<file path="config.mk">
export PLATFORM = ihp-sg13g2
export DESIGN_NAME = fft_twiddle_sequencer
export DESIGN_NICKNAME = d
export VERILOG_FILES = /design/src/rtl/fft_twiddle_sequencer.sv
export SDC_FILE = /design/constraint.sdc
export NUM_CORES = 1
export LEC_CHECK = 0
export ABC_AREA = 1
export BUFFER_PORTS_ARGS = -buffer_cell sg13g2_buf_2
export CELL_PAD_IN_SITES_DETAIL_PLACEMENT = 1
export CELL_PAD_IN_SITES_GLOBAL_PLACEMENT = 2
export CORE_ASPECT_RATIO = 1.2
export CORE_MARGIN = 24
export CORE_UTILIZATION = 26
export DETAILED_ROUTE_END_ITERATION = 8
export PLACE_DENSITY_LB_ADDON = 0.25
export SLEW_MARGIN = 20
export SYNTH_ARGS = -nofsm -noshare
export SYNTH_HDL_FRONTEND = slang
export SYNTH_SLANG_ARGS = --single-unit
</file>
<file path="constraint.sdc">
create_clock -name i_clk -period 2.2 [get_ports i_clk]
set_clock_uncertainty 0.2 [all_clocks]
set_input_delay 0.11 -clock i_clk [delete_from_list [all_inputs] [get_ports i_clk]]
set_output_delay 0.11 -clock i_clk [all_outputs]
set_load 0.01 [all_outputs]
</file>
<file path="src/rtl/fft_twiddle_sequencer.sv">
// Radix-2 DIT twiddle stream W_N^k in Q1.15 {re, im}, quarter-wave cosine ROM with folding.
// Define FFT_TWIDDLE_INVERSE_EN to add i_inverse (conjugate twiddles for the IFFT).
module fft_twiddle_sequencer #(
   parameter int unsigned N = 256,
   parameter int unsigned F = 15
) (
   input  logic                         i_clk,
   input  logic                         i_rst_n,
   input  logic                         i_start,
   input  logic                         i_ready,
`ifdef FFT_TWIDDLE_INVERSE_EN
   input  logic                         i_inverse,
`endif
   output logic                         o_valid,
   output logic signed [0:1][15:0]      o_twiddle,
   output logic [$clog2($clog2(N))-1:0] o_stage,
   output logic [$clog2(N)-2:0]         o_k,
   output logic                         o_busy,
   output logic                         o_done
);

   localparam int unsigned LogN    = $clog2(N);
   localparam int unsigned SW      = $clog2(LogN);
   localparam int unsigned KW      = LogN - 1;
   localparam int unsigned AW      = $clog2(N / 4 + 1);
   localparam int unsigned Quarter = N / 4;
   localparam logic [KW:0] HalfX   = {1'b1, {KW{1'b0}}};
   localparam longint      PiQ30   = 64'sd3373259426;

   // Integer Taylor series (Q30) so the table is fixed at elaboration without real math.
   function automatic logic signed [15:0] cos_q(input int unsigned m);
      longint x, x2, term, sum, res;
      if (m > Quarter) return '0;
      x    = (longint'(2) * PiQ30 * longint'(m)) / longint'(N);
      x2   = (x * x) >>> 30;
      term = longint'(1) << 30;
      sum  = term;
      for (int n = 1; n < 12; n++) begin
         term = -((term * x2) >>> 30) / longint'((2 * n - 1) * (2 * n));
         sum  = sum + term;
      end
      res = (sum * (longint'(1) << F) + (longint'(1) << 29)) >>> 30;
      if (res > 32767) res = 32767;
      if (res < 0) res = 0;
      return 16'(res);
   endfunction

   logic signed [15:0] w_rom [2**AW];
   for (genvar m = 0; m < 2**AW; m++) begin : g_rom
      localparam logic signed [15:0] Val = cos_q(m);
      assign w_rom[m] = Val;
   end

   typedef enum logic [1:0] {StIdle, StRun, StDrain, StDone} state_t;

   state_t             r_state, w_state_d;
   logic [SW-1:0]      r_stage;
   logic [KW-1:0]      r_j;
   logic               r_p0_valid, r_p0_neg_re;
   logic [AW-1:0]      r_p0_addr_re, r_p0_addr_im;
   logic [SW-1:0]      r_p0_stage;
   logic [KW-1:0]      r_p0_k;
   logic               r_valid;
   logic signed [15:0] r_re, r_im;
   logic [SW-1:0]      r_stage_o;
   logic [KW-1:0]      r_k_o;

   logic               w_adv, w_issue, w_last, w_final_hs, w_neg_re, w_im_pos;
   logic [KW-1:0]      w_mask, w_shamt, w_k;
   logic [KW:0]        w_kx;
   logic [AW-1:0]      w_addr_re, w_addr_im;
   logic signed [15:0] w_rd_re, w_rd_im, w_re, w_im;

`ifdef FFT_TWIDDLE_INVERSE_EN
   logic r_inv;
   always_ff @(posedge i_clk or negedge i_rst_n) begin
      if (!i_rst_n) r_inv <= 1'b0;
      else if (r_state == StIdle && i_start) r_inv <= i_inverse;
   end
   assign w_im_pos = r_inv;
`else
   assign w_im_pos = 1'b0;
`endif

   assign w_adv      = !r_valid || i_ready;
   assign w_issue    = (r_state == StRun) && w_adv;
   assign w_last     = (r_stage == SW'(LogN - 1)) && (r_j == '1);
   assign w_final_hs = (r_state == StDrain) && r_valid && i_ready && !r_p0_valid;

   // P0: exponent and quadrant fold into two ROM addresses.
   always_comb begin
      w_mask    = (KW'(1) << r_stage) - KW'(1);
      w_shamt   = KW'(LogN - 1) - KW'(r_stage);
      w_k       = (r_j & w_mask) << w_shamt;
      w_kx      = {1'b0, w_k};
      w_addr_re = AW'(w_k);
      w_addr_im = AW'(KW'(Quarter) - w_k);
      w_neg_re  = 1'b0;
      if (w_k > KW'(Quarter)) begin
         w_addr_re = AW'(HalfX - w_kx);
         w_addr_im = AW'(w_k - KW'(Quarter));
         w_neg_re  = 1'b1;
      end
   end

   // P1: ROM read and sign application.
   always_comb begin
      w_rd_re = w_rom[r_p0_addr_re];
      w_rd_im = w_rom[r_p0_addr_im];
      w_re    = r_p0_neg_re ? -w_rd_re : w_rd_re;
      w_im    = w_im_pos ? w_rd_im : -w_rd_im;
   end

   always_comb begin
      w_state_d = r_state;
      case (r_state)
         StIdle:  if (i_start) w_state_d = StRun;
         StRun:   if (w_issue && w_last) w_state_d = StDrain;
         StDrain: if (w_final_hs) w_state_d = StDone;
         StDone:  w_state_d = StIdle;
         default: w_state_d = StIdle;
      endcase
   end

   always_ff @(posedge i_clk or negedge i_rst_n) begin
      if (!i_rst_n) begin
         r_state      <= StIdle;
         r_stage      <= '0;
         r_j          <= '0;
         r_p0_valid   <= 1'b0;
         r_p0_neg_re  <= 1'b0;
         r_p0_addr_re <= '0;
         r_p0_addr_im <= '0;
         r_p0_stage   <= '0;
         r_p0_k       <= '0;
         r_valid      <= 1'b0;
         r_re         <= '0;
         r_im         <= '0;
         r_stage_o    <= '0;
         r_k_o        <= '0;
      end else begin
         r_state <= w_state_d;
         if (w_issue) begin
            if (r_j == '1) begin
               r_j     <= '0;
               r_stage <= w_last ? '0 : r_stage + 1'b1;
            end else begin
               r_j <= r_j + 1'b1;
            end
         end
         if (w_adv) begin
            r_p0_valid <= w_issue;
            if (w_issue) begin
               r_p0_addr_re <= w_addr_re;
               r_p0_addr_im <= w_addr_im;
               r_p0_neg_re  <= w_neg_re;
               r_p0_stage   <= r_stage;
               r_p0_k       <= w_k;
            end
            r_valid <= r_p0_valid;
            if (r_p0_valid) begin
               r_re      <= w_re;
               r_im      <= w_im;
               r_stage_o <= r_p0_stage;
               r_k_o     <= r_p0_k;
            end
         end
      end
   end

   assign o_valid   = r_valid;
   assign o_twiddle = {r_re, r_im};
   assign o_stage   = r_stage_o;
   assign o_k       = r_k_o;
   assign o_busy    = (r_state == StRun) || (r_state == StDrain);
   assign o_done    = (r_state == StDone);

endmodule
</file>
### Word-level counts from Yosys, hierarchy flattened

Memories as Yosys holds them, arrays and structs flattened.
Cells that the tools add are included.

* output and inout port bits: 45
* memory bits (read-only): 4096
* input bits: 4
* memories kept: 2
* bits in writable memories: 0
* word-level logic and storage cells: 70
* register bits: 81
* bits in latches: 0

Memories
* (no name shown): depth 128, bits a word 16, rd ports 1, clocked after Yosys merged registers in 0, wr ports 0, line 109 `w_rd_im = w_rom[r_p0_addr_im];`
* (no name shown): depth 128, bits a word 16, rd ports 1, clocked after Yosys merged registers in 0, wr ports 0, line 108 `w_rd_re = w_rom[r_p0_addr_re];`

* multiply operators: 0
* shifts and indexed selects: 2
* eq/ne operators: 8
* muxes and demuxes: 14
* reduce and logical (&&, ||, !) cells: 15
* add/subtract/negate cells: 9
* div/mod/pow operators: 0
* magnitude comparators: 3
* bitwise operators: 3

Operator list (number)
* 16-bit 2-to-1 mux: 5
* 16-bit negation: 2
* 7-bit 2-to-1 mux: 3
* 8-bit >= comparator (second input constant): 2
* 7-bit inverter with 8-bit output: 2
* 2-bit case mux with 4 select lines: 1
* 7-bit by 1-bit adder with 7-bit output (second input constant): 1
* 7-bit bitwise AND: 1
* 7-bit == test (second input constant): 1
* 7-bit greater-than comparator (second input constant): 1
* 1-bit by 3-bit << shifter with 7-bit output (first input constant): 1
* 7-bit by 7-bit << shifter with 7-bit output: 1
* 1-bit by 7-bit subtractor with 7-bit output (first input constant): 1
* 7-bit by 2-bit subtractor with 7-bit output (second input constant): 1
* 7-bit subtractor (first input constant): 1
* 7-bit subtractor (second input constant): 1
* 1-bit logical AND: 6
* 2-bit 2-to-1 mux: 3
* 2-bit AND reduction: 3
* 2-bit == test (second input constant): 2
* 2-bit inequality test (second input constant): 2
* 3-bit by 3-bit subtractor with 4-bit output (first input constant): 1
* 3-bit by 1-bit adder with 3-bit output (second input constant): 1
* 3-bit == test (second input constant): 1
* other kinds (8): 10

### Logic depth before layout (Yosys ltp)

Gate-level depths: netlist of the first run.

* depth in word-level cells: 6
* mapped depth: 17
* mapped depth without buffers: 16

### Worst setup path before layout of the first run

No wires, ideal clock.

* path type: reg2reg
* start point: register r_stage[1]
* end point: register r_p0_addr_re[3]
* path buffers: 1
* cell stages (with the launch flop): 16
* setup slack: 0.674 ns
* arrival time: 1.199 ns
* required time: 1.873 ns
* period minus slack after synthesis: 1.526 ns
* setup time: 0.127 ns
* path through: dfrbpq_1 > buf_16 > inv_16 > o21ai_1 > nand2_2 > nand3_1 > nand2_1 > inv_2 > nand2_2 > nand2_2 > nor2_2 > nand3_1 > nand2_2 > nor2_2 > nor2_1 > o21ai_1

* word-level cells in the longest chain between the ends: 6
* elaborated cells between the ends (all ways): 8

RTL lines
* from (decl): line 57 `logic [SW-1:0] r_stage;`
* from (signal assigned): line 146 `r_stage <= w_last ? '0 : r_stage + 1'b1;`
* 1-bit by 3-bit << shifter with 7-bit output: line 92 `w_mask = (KW'(1) << r_stage) - KW'(1);`
* 7-bit by 2-bit subtractor with 7-bit output: line 92
* 7-bit bitwise AND: line 94 `w_k = (r_j & w_mask) << w_shamt;`
* 7-bit by 7-bit << shifter with 7-bit output (*): line 94
* 1-bit by 7-bit subtractor with 7-bit output or 7-bit greater-than comparator (tied branches): line 100, 99
* 7-bit 2-to-1 mux (*): line 99 `if (w_k > KW'(Quarter)) begin`
* to (signal assigned): line 154 `r_p0_addr_re <= w_addr_re;`
* to (decl): line 60 `logic [AW-1:0] r_p0_addr_re, r_p0_addr_im;`

Mark *: on every way between the ends. The rest lies on a longest branch, timed or not.
A chain may end at the register's enable or synchronous reset.

==> flow_summary.toml, run 1 <==
[cts]
cts_hold_buffers = 4
h-tree-depth = 4
cts.sinks = 79
cts_setup_buffers = 0
cts.clk_slew.worst_paths_ns = 0.03
clock_latency_ns = 0.30
ctsResizeCount = 0
cts_tree = "done"
cts.path.max_buffers = 2
numCtsBuffers = 17
clockRootBuffer = "buf_8"

[worst_setup_path]
r2r_cells = 15
reg2reg_from = "r_p0_addr_re[0]$_DFFE_PN0P_"
rrSetupSlack_ns = 0.17
crit_path_max_fanout = 8
critPathMostFrequentCell = "nand3_1"
critPathRequiredTime_ns = 2.18
startpoint_type = "register"
critPathTopFamily = "simple AND/OR/NAND/NOR gates"
crit_type = "register to register"
path_cells = "buf_1, nor2_2, inv_1, o21ai_1, inv_2, nor2_1, nand2_1, nand3_1, a21oi_2, nand2_2, nor2_2, nand3_1, nand2b_1, nand3_1, nand2_1"
cp_slowest_cell = "dfrbpq_1"
worstPathBufferInverterCount = 3
slowest_delay_ns = 0.26
r2r-end = "r_im[6]$_DFFE_PN0P_"
setup.worst_path.end_class = "register"
cp.arrival_ns = 2.01

[grt]
grt_pass1_vias = 6758
antenna_found_initial = 0
grt_pass1_wl_um = 45400
overflow = 0
track_usage = 0.0624
grt_max_degree = 17

[status]
status = "finished, violations left"
violations = "max-fanout violations"

[yosys]
syn-cell-area_um2 = 10900
postSynthAreaPerCell_um2 = 12.3
synth_ff_type = "dfrbpq_1"
synthTopCellsByArea = "dfrbpq_1 (36%), nand2_1 (12%), o21ai_1 (7.8%)"
syn-num-nets = 888
yosysMostFrequentCell = "nand2_1"
ys_seq_elements = 79
synth_common_cells = "nand2_1 (187), o21ai_1 (94), nor2_1 (92)"
syn_inst = 884
yosys_warnings = 1
yosysTopAreaCellShare = 0.355
synth_cell_types = 34
synth_top_area_cell = "dfrbpq_1"
yosysSeqAreaShare = 0.355

[detailed_routing]
via_count = 6310
viasPerCell = 6.36
drc = 0
top_layer = "Metal4"
drt-initial-drc-count = 346
metal3_length_um = 13400
ant_nets = 0
wl_metal2_um = 15000
avgRoutedWirePerCell_um = 29.8
dr_wl_metal4_um = 1190
first_pass_iters = 5
wl_um = 29600

[power_and_ir_drop]
vdd_ir_drop_max_uv = 12400
p_leak_nw = 1760
p_per_area_nw_per_um2 = 476

[timing]
tightest_slew_ns = 0.266
drv_fanout = 1
grt_setup_unrepaired = "no"
hold_viol = 0
max_freq_mhz = 493
slew-limit-headroom = 0.894
period_share = 0.923
setup_violations = 0
finalMaxSlewViolations = 0
fin_crit_ns = 2.03
finalSetupTns_ns = 0

[cells_and_area]
regArea_um2 = 3870
fillers = 3101
multi_input_area_um2 = 5870
fin_util = 0.299
area_growth_pct = 12.2
nets = 997
drive_gt1_frac = 0.131
n_antenna_cell = 0

[place]
gp_congestion = 0.500
port_buffers = 48
hpwl_um = 24200

[floorplanning]
io_pins = 49
fp.dieArea_um2 = 63900
core-area_um2 = 40900
dieHeight_um = 272
tap_cells = 0
start_util = 0.266
rows = 58
die_w_um = 235

[worst_hold_path]
holdPathEnd = "r_re[13]$_DFFE_PN0P_"
hp-class = "register to register"
min_from = "r_re[13]$_DFFE_PN0P_"
whs_path_depth = 2

[run]
cap_violations = 0
-- area by class of cell --
| type | instances | share of cell area |
|---|---|---|
| Clock inverter | 1 | 0.000445 |
| Sequential cell | 79 | 0.317 |
| Clock buffer | 17 | 0.0613 |
| Inverter | 95 | 0.0477 |
| Multi-Input combinational cell | 662 | 0.480 |
| Timing Repair Buffer | 138 | 0.0934 |
-- worst register-to-register path, stage by stage (launching register included) --
cell      delay [ns]
dfrbpq_1        0.26
buf_1           0.24
nor2_2          0.12
inv_1           0.06
o21ai_1         0.11
inv_2           0.06
nor2_1          0.07
nand2_1         0.07
nand3_1         0.12
a21oi_2         0.13
nand2_2         0.09
nor2_2          0.10
nand3_1         0.11
nand2b_1        0.07
nand3_1         0.07
nand2_1         0.04
-- power breakdown --
group	switching, W	internal, W	total (W)
clock network	0.000489	0.00109	0.00158
logic	0.000940	0.000595	0.00153
registers	0.000167	0.00254	0.00271
-- how the worst max path moves through the flow --
stage	start	end	slack, ns	cells after the start
2_1_floorplan	r_stage[1]$_DFFE_PN0P_	r_p0_addr_re[3]$_DFFE_PN0P_	0.67	15
3_3_place_gp	r_p0_addr_re[0]$_DFFE_PN0P_	r_im[6]$_DFFE_PN0P_	0.24	15
3_5_place_dp	r_p0_addr_re[0]$_DFFE_PN0P_	r_im[6]$_DFFE_PN0P_	0.21	15
4_1_cts	r_p0_addr_re[0]$_DFFE_PN0P_	r_im[6]$_DFFE_PN0P_	0.22	15
5_1_grt	r_p0_addr_re[0]$_DFFE_PN0P_	r_im[6]$_DFFE_PN0P_	0.04	15
6_report	r_p0_addr_re[0]$_DFFE_PN0P_	r_im[6]$_DFFE_PN0P_	0.17	15
-- cell usage in the layout, fill, tap and decap left out, types with 21 or more instances in the layout --
cell type / netlist / routed
inv_1: 80 / 81
nor2_1: 92 / 92
buf_2: 4 / 57
nand3_1: 66 / 66
nand2_1: 187 / 187
o21ai_1: 94 / 94
nor2_2: 21 / 21
buf_1: 28 / 77
dfrbpq_1: 79 / 79
a21oi_1: 88 / 88
-- stage by stage --
| stage | power (W) | worst slack (ns) | std cells | hold slack, ns | cell area [µm²] |
|---|---|---|---|---|---|
| 6_report | 0.00582 | 0.170 | 992 | 0.0856 | 12200 |
| 3_3_place_gp | 0.00429 | 0.242 | 970 | 0.0835 | 11400 |
| 5_1_grt | 0.00618 | 0.0431 | 992 | 0.106 | 12200 |
| 2_1_floorplan | 0.00364 | 0.674 | 884 | 0.00701 | 10900 |
| 4_1_cts | 0.00591 | 0.223 | 992 | 0.0910 | 12200 |
| 3_5_place_dp | 0.00427 | 0.213 | 970 | 0.0813 | 11400 |
-- sequential cells by signal, summed over array words and instances (netlist names) --
register      flops
r_im             16
r_re             16
o_k               7
r_j               7
r_p0_addr_re      7
r_p0_addr_im      6
r_p0_k            6
o_stage           3
r_p0_stage        3
r_stage           3
r_state           2
o_valid           1
r_p0_neg_re       1
r_p0_valid        1
-- layer usage --
| metal | vias to the layer above | global-route usage |
|---|---|---|
| Metal1 | 3169 | - |
| Metal2 | 2983 | 0.154 |
| Metal4 | 0 | 0.00206 |
| Metal3 | 158 | 0.0999 |
| Metal5 | - | 0 |
-- kinds of logic after synthesis --
kind of cell           count (synthesis)  synth area share
AND/OR/NAND/NOR                      422             0.314
multiplexers                           8            0.0133
AO/OA/AOI/OAI                        215             0.189
XOR/XNOR                              17            0.0227
flip-flops                            79             0.355
buffers and inverters                143             0.105
(Power assumes the default switching activity.)
==> run 2, diff against run 1 <==
Settings changed: BUFFER_PORTS_ARGS -buffer_cell sg13g2_buf_2 to not set, DONT_BUFFER_PORTS set to 1.
==> run 2 against run 1 <==
Compared with the run above:
- the flow still finishes with violations (max-fanout violations)
- register-to-register slack barely moved
- worst hold slack gained 0.012 ns
- core utilization shrank 1.1 points
- sequential power grew 4%
- largest cell class unchanged
- die area unchanged
- combinational power shrank 20%
- critical endpoint unchanged
- first-iteration DRC count decreased by 12%
- flip-flop and latch count unchanged
- maximum frequency is 0.64% higher
- via count fell by 3.9%
- highest routed layer is now Metal5
==> flow_summary.toml, run 2 (same netlist as run 1, synthesis figures left out) <==
[timing]
slew-limit-headroom = 0.888
fin_crit_ns = 2.02
drv_fanout = 2
hold_viol = 0
grt_setup_unrepaired = "no"
finalMaxSlewViolations = 0
finalSetupTns_ns = 0
tightest_slew_ns = 0.281
max_freq_mhz = 496
setup_violations = 0
period_share = 0.917

[run]
cap_violations = 0

[floorplanning]
tap_cells = 0
io_pins = 49
core-area_um2 = 40900
fp.dieArea_um2 = 63900
die_w_um = 235
rows = 58
dieHeight_um = 272
start_util = 0.266

[grt]
overflow = 0
antenna_found_initial = 0
grt_pass1_wl_um = 45500
grt_max_degree = 80
track_usage = 0.0623
grt_pass1_vias = 6602

[cts]
ctsResizeCount = 0
cts.sinks = 79
clock_latency_ns = 0.30
clockRootBuffer = "buf_8"
cts.path.max_buffers = 2
h-tree-depth = 4
cts.clk_slew.worst_paths_ns = 0.03
cts_tree = "done"
numCtsBuffers = 17

[cells_and_area]
drive_gt1_frac = 0.0836
final_common_cell = "nand2_1"
area_growth_pct = 7.93
nets = 938
n_antenna_cell = 0
top_regs = "r_im: 16 flops, r_re: 16 flops"
layout_common_cells = "nand2_1 (187), o21ai_1 (94), nor2_1 (92), a21oi_1 (88), inv_1 (81)"

[power_and_ir_drop]
power.total_w = 0.00563
p_per_area_nw_per_um2 = 479
vdd_ir_drop_max_uv = 5750
p_leak_nw = 1780

[place]
gp_congestion = 0.505
hpwl_um = 23400
port_buffers = 0

[worst_hold_path]
hp-class = "register to register"

[worst_setup_path]
crit_path_max_fanout = 8
critPathMostFrequentCell = "nand3_1"
cp_slowest_cell = "dfrbpq_1"
crit_type = "register to register"
path_cells = "buf_1, nor2_2, inv_1, o21ai_1, inv_2, nor2_1, nand2_1, nand3_1, a21oi_2, nand2_2, nor2_2, nand3_1, nand2b_1, nand3_1, nand2_1"
critPathRequiredTime_ns = 2.18
startpoint_type = "register"
setup.worst_path.end_class = "register"
slowest_delay_ns = 0.26
cp.arrival_ns = 2.00

[detailed_routing]
avgRoutedWirePerCell_um = 31.3
first_pass_iters = 5
viasPerCell = 6.50
drt-initial-drc-count = 306
ant_nets = 0
via_count = 6065
drc = 0
wl_um = 29200

[status]
status = "finished, violations left"
violations = "max-fanout violations"
==> run 2: worst paths after layout <==
kind / start / to / slack (ns) / depth (start not counted)
max: r_p0_addr_re[0]$_DFFE_PN0P_ / r_im[6]$_DFFE_PN0P_ / 0.18 / 15
min: r_p0_stage[2]$_DFFE_PN0P_ / o_stage[2]$_DFFE_PN0P_ / 0.1 / 2
max reg2reg: r_p0_addr_re[0]$_DFFE_PN0P_ / r_im[6]$_DFFE_PN0P_ / 0.18 / 15
min reg2reg: r_p0_stage[2]$_DFFE_PN0P_ / o_stage[2]$_DFFE_PN0P_ / 0.1 / 2
max in group asynchronous: i_rst_n / r_im[6]$_DFFE_PN0P_ / 1.41 / 2
min in group asynchronous: i_rst_n / r_state[0]$_DFFE_PN0P_ / 0.33 / 2
==> run 2: through the flow <==
step	utilization	cell area [µm²]	instances	setup WS, ns	hold slack [ns]
after floorplan	-	10900	884	0.674	0.00701
after global placement	0.265	10900	907	0.205	0.0503
after detailed placement	0.265	10900	907	0.209	0.0559
after CTS	0.285	11700	928	0.187	-0.271
after global routing	0.287	11800	933	0.00465	0.133
final	0.287	11800	933	0.183	0.0975
==> run 2: per-layer routing <==
metal	share of wire	track usage	vias to the layer above	routed length (µm)
Metal3	0.46	0.100	155	13300
Metal1	-	-	3057	-
Metal4	0.044	0.00473	6	1300
Metal2	0.50	0.150	2847	14600
Metal5	0.00041	0	-	12
==> run 2: layout make-up <==
type,count,area [µm²]
fillers,3137,29200
multi-input cells,662,5870
flip-flops and latches,79,3870
clock buffers,17,749
repair buffers,79,675
inverters,95,582
clock inverters,1,5.44
==> run 2: worst max-delay path, delay by kind of cell, from the launching register on <==
family	cells	cell delay, ns
AND/OR/NAND/NOR	10	0.81
buffers and inverters	3	0.39
AO/OA/AOI/OAI	2	0.24
flip-flops	1	0.26
==> run 2: what timing repair did <==
item                                    4_1_cts  5_1_grt
endpoints found under the setup margin        0        1
setup buffers                                 0        3
hold buffers                                  3        2
hold endpoints to repair                     84       79
==> run 2: where the power goes <==
part / switching [W] / internal [W]
Sequential: 0.000274 / 0.00254
Clock: 0.000495 / 0.00109
Combinational: 0.000777 / 0.000449
Total: 0.00155 / 0.00408
==> run 3, diff against run 2 <==
Clock period 2.2 ns to 2 ns, I/O delays scaled along.
==> run 3 against run 2 <==
Compared with the run above:
- the flow still finishes with violations (max-fanout violations)
- power grew 10%
- global-route usage is 0.059 points lower
- count of clock-buffer cells in the layout did not move
- sequential power rose by 10%
- maximum frequency rose by 9.0%
- cell count up 2.3%
- flip-flop and latch count unchanged
- sequential share of layout area shrank 0.47 points
- combinational power up 11%
- core utilization grew 0.46 points
- critical path type unchanged
- worst hold slack improved by 0.0078 ns
- via count grew 0.82%
==> flow_summary.toml, run 3 (same netlist as run 1, synthesis figures left out) <==
[worst_setup_path]
worstPathBufferInverterCount = 1
setup.worst_path.end_class = "register"
reg2reg_from = "r_p0_addr_im[2]$_DFFE_PN0P_"
critPathRequiredTime_ns = 1.99
crit_path_max_fanout = 6
crit_type = "register to register"
startpoint_type = "register"
slowest_delay_ns = 0.25
crit_start = "r_p0_addr_im[2]$_DFFE_PN0P_"
cp_slowest_cell = "dfrbpq_1"
path_cells = "buf_1, nand2_2, nand2_2, nor2_1, nor3_1, nor2_1, a22oi_1, nand2_2, nor2_2, nand3_1, nand2b_1, nand3_1, nand2_1"
critPathTopFamily = "simple AND/OR/NAND/NOR gates"
cp.arrival_ns = 1.84
critPathMostFrequentCell = "nand2_2"

[timing]
tightest_slew_ns = 0.247
finalMaxSlewViolations = 0
whs_ns = 0.105
max_freq_mhz = 540
fin_crit_ns = 1.85
setup_violations = 0
slew-limit-headroom = 0.902
period_share = 0.925
hold_viol = 0
drv_fanout = 2

[status]
status = "finished, violations left"
violations = "max-fanout violations"

[grt]
grt_pass1_vias = 6394
grt_max_degree = 80
grt_pass1_wl_um = 44900
antenna_found_initial = 0
overflow = 0
track_usage = 0.0618

[power_and_ir_drop]
pwr-share-comb = 0.220
switchingPower_w = 0.00170
p_clk_frac = 0.281
pwr-share-seq = 0.499
power.total_w = 0.00619
netSwitchingFraction = 0.274
p_per_area_nw_per_um2 = 518
p_leak_nw = 1770
p_int_w = 0.00449
vdd_ir_drop_max_uv = 12500

[floorplanning]
io_pins = 49
die_w_um = 235
tap_cells = 0
rows = 58
start_util = 0.266
fp.dieArea_um2 = 63900
core-area_um2 = 40900
dieHeight_um = 272

[cts]
cts_tree = "done"
clockRootBuffer = "buf_8"
cts.clk_slew.worst_paths_ns = 0.03
h-tree-depth = 4
cts.path.max_buffers = 2
cts.sinks = 79
clock_latency_ns = 0.30
numCtsBuffers = 17

[cells_and_area]
final_common_cell = "nand2_1"
stdcell_area_um2 = 11900
area_growth_pct = 9.65
drive_gt1_frac = 0.101
top_regs = "r_im: 16 flops, r_re: 16 flops"
fin_util = 0.292
n_antenna_cell = 0
nets = 959
layout_common_cells = "nand2_1 (187), o21ai_1 (94), nor2_1 (91), a21oi_1 (88), inv_1 (81)"
layout.cells.non_filler = 954

[detailed_routing]
drc = 0
viasPerCell = 6.41
drt-initial-drc-count = 243
via_count = 6115
ant_nets = 0
wl_um = 29200
avgRoutedWirePerCell_um = 30.7
first_pass_iters = 4

[run]
cap_violations = 0

[place]
placed_area_um2 = 11000
dp_cells = 927
hpwl_um = 23600
port_buffers = 0
gp_congestion = 0.501

[worst_hold_path]
hp-class = "register to register"
min_from = "r_p0_stage[1]$_DFFE_PN0P_"
[run 3: per-layer routing]
metal,GRT usage,vias up,wire (µm)
Metal3,0.0974,107,13100
Metal5,0,-,5
Metal4,0.000480,2,765
Metal2,0.155,2901,15400
Metal1,-,3105,-
[run 3: final timing paths]
check / endpoint / slack, ns / cells after the start
max: r_im[6]$_DFFE_PN0P_ / 0.15 / 13
min: r_p0_stage[1]$_DFFE_PN0P_ / 0.11 / 2
max reg2reg: r_im[6]$_DFFE_PN0P_ / 0.15 / 13
min reg2reg: r_p0_stage[1]$_DFFE_PN0P_ / 0.11 / 2
max in group asynchronous: r_re[15]$_DFFE_PN0P_ / 1.22 / 2
min in group asynchronous: r_state[0]$_DFFE_PN0P_ / 0.31 / 2
[run 3: area by class of cell]
type | instances | area [µm²]
fillers | 3132 | 29000
clock inverters | 1 | 5.44
multi-input cells | 662 | 5880
flip-flops and latches | 79 | 3880
repair buffers | 100 | 849
clock buffers | 17 | 749
inverters | 95 | 586
[run 3: power groups by stage]
stage               registers, W  logic [W]  clock network [W]
finish                   0.00309    0.00136            0.00174
global route             0.00316    0.00156            0.00185
CTS                      0.00313    0.00137            0.00179
detailed placement       0.00314    0.00135                  0
global placement         0.00314    0.00136                  0
floorplan                0.00300    0.00101                  0
[run 3: tightest hold or removal path, cell delays in order, from the launching register on]
cell and delay [ns]:
dfrbpq_1 0.17, nor2_1 0.06, a21oi_1 0.04
[run 3: stage by stage]
step	worst slack [ns]	setup TNS (ns)
finish	0.149	0
detailed placement	0.0222	0
CTS	0.0366	0
floorplan	0.474	0
global placement	0.0491	0
global route	-0.00198	-0.00198
[run 3: what timing repair did]
action	CTS	global route
setup endpoints to repair	0	13
hold buffers	2	2
gates resized for setup	0	11
hold endpoints to repair	84	79
setup buffers	0	5
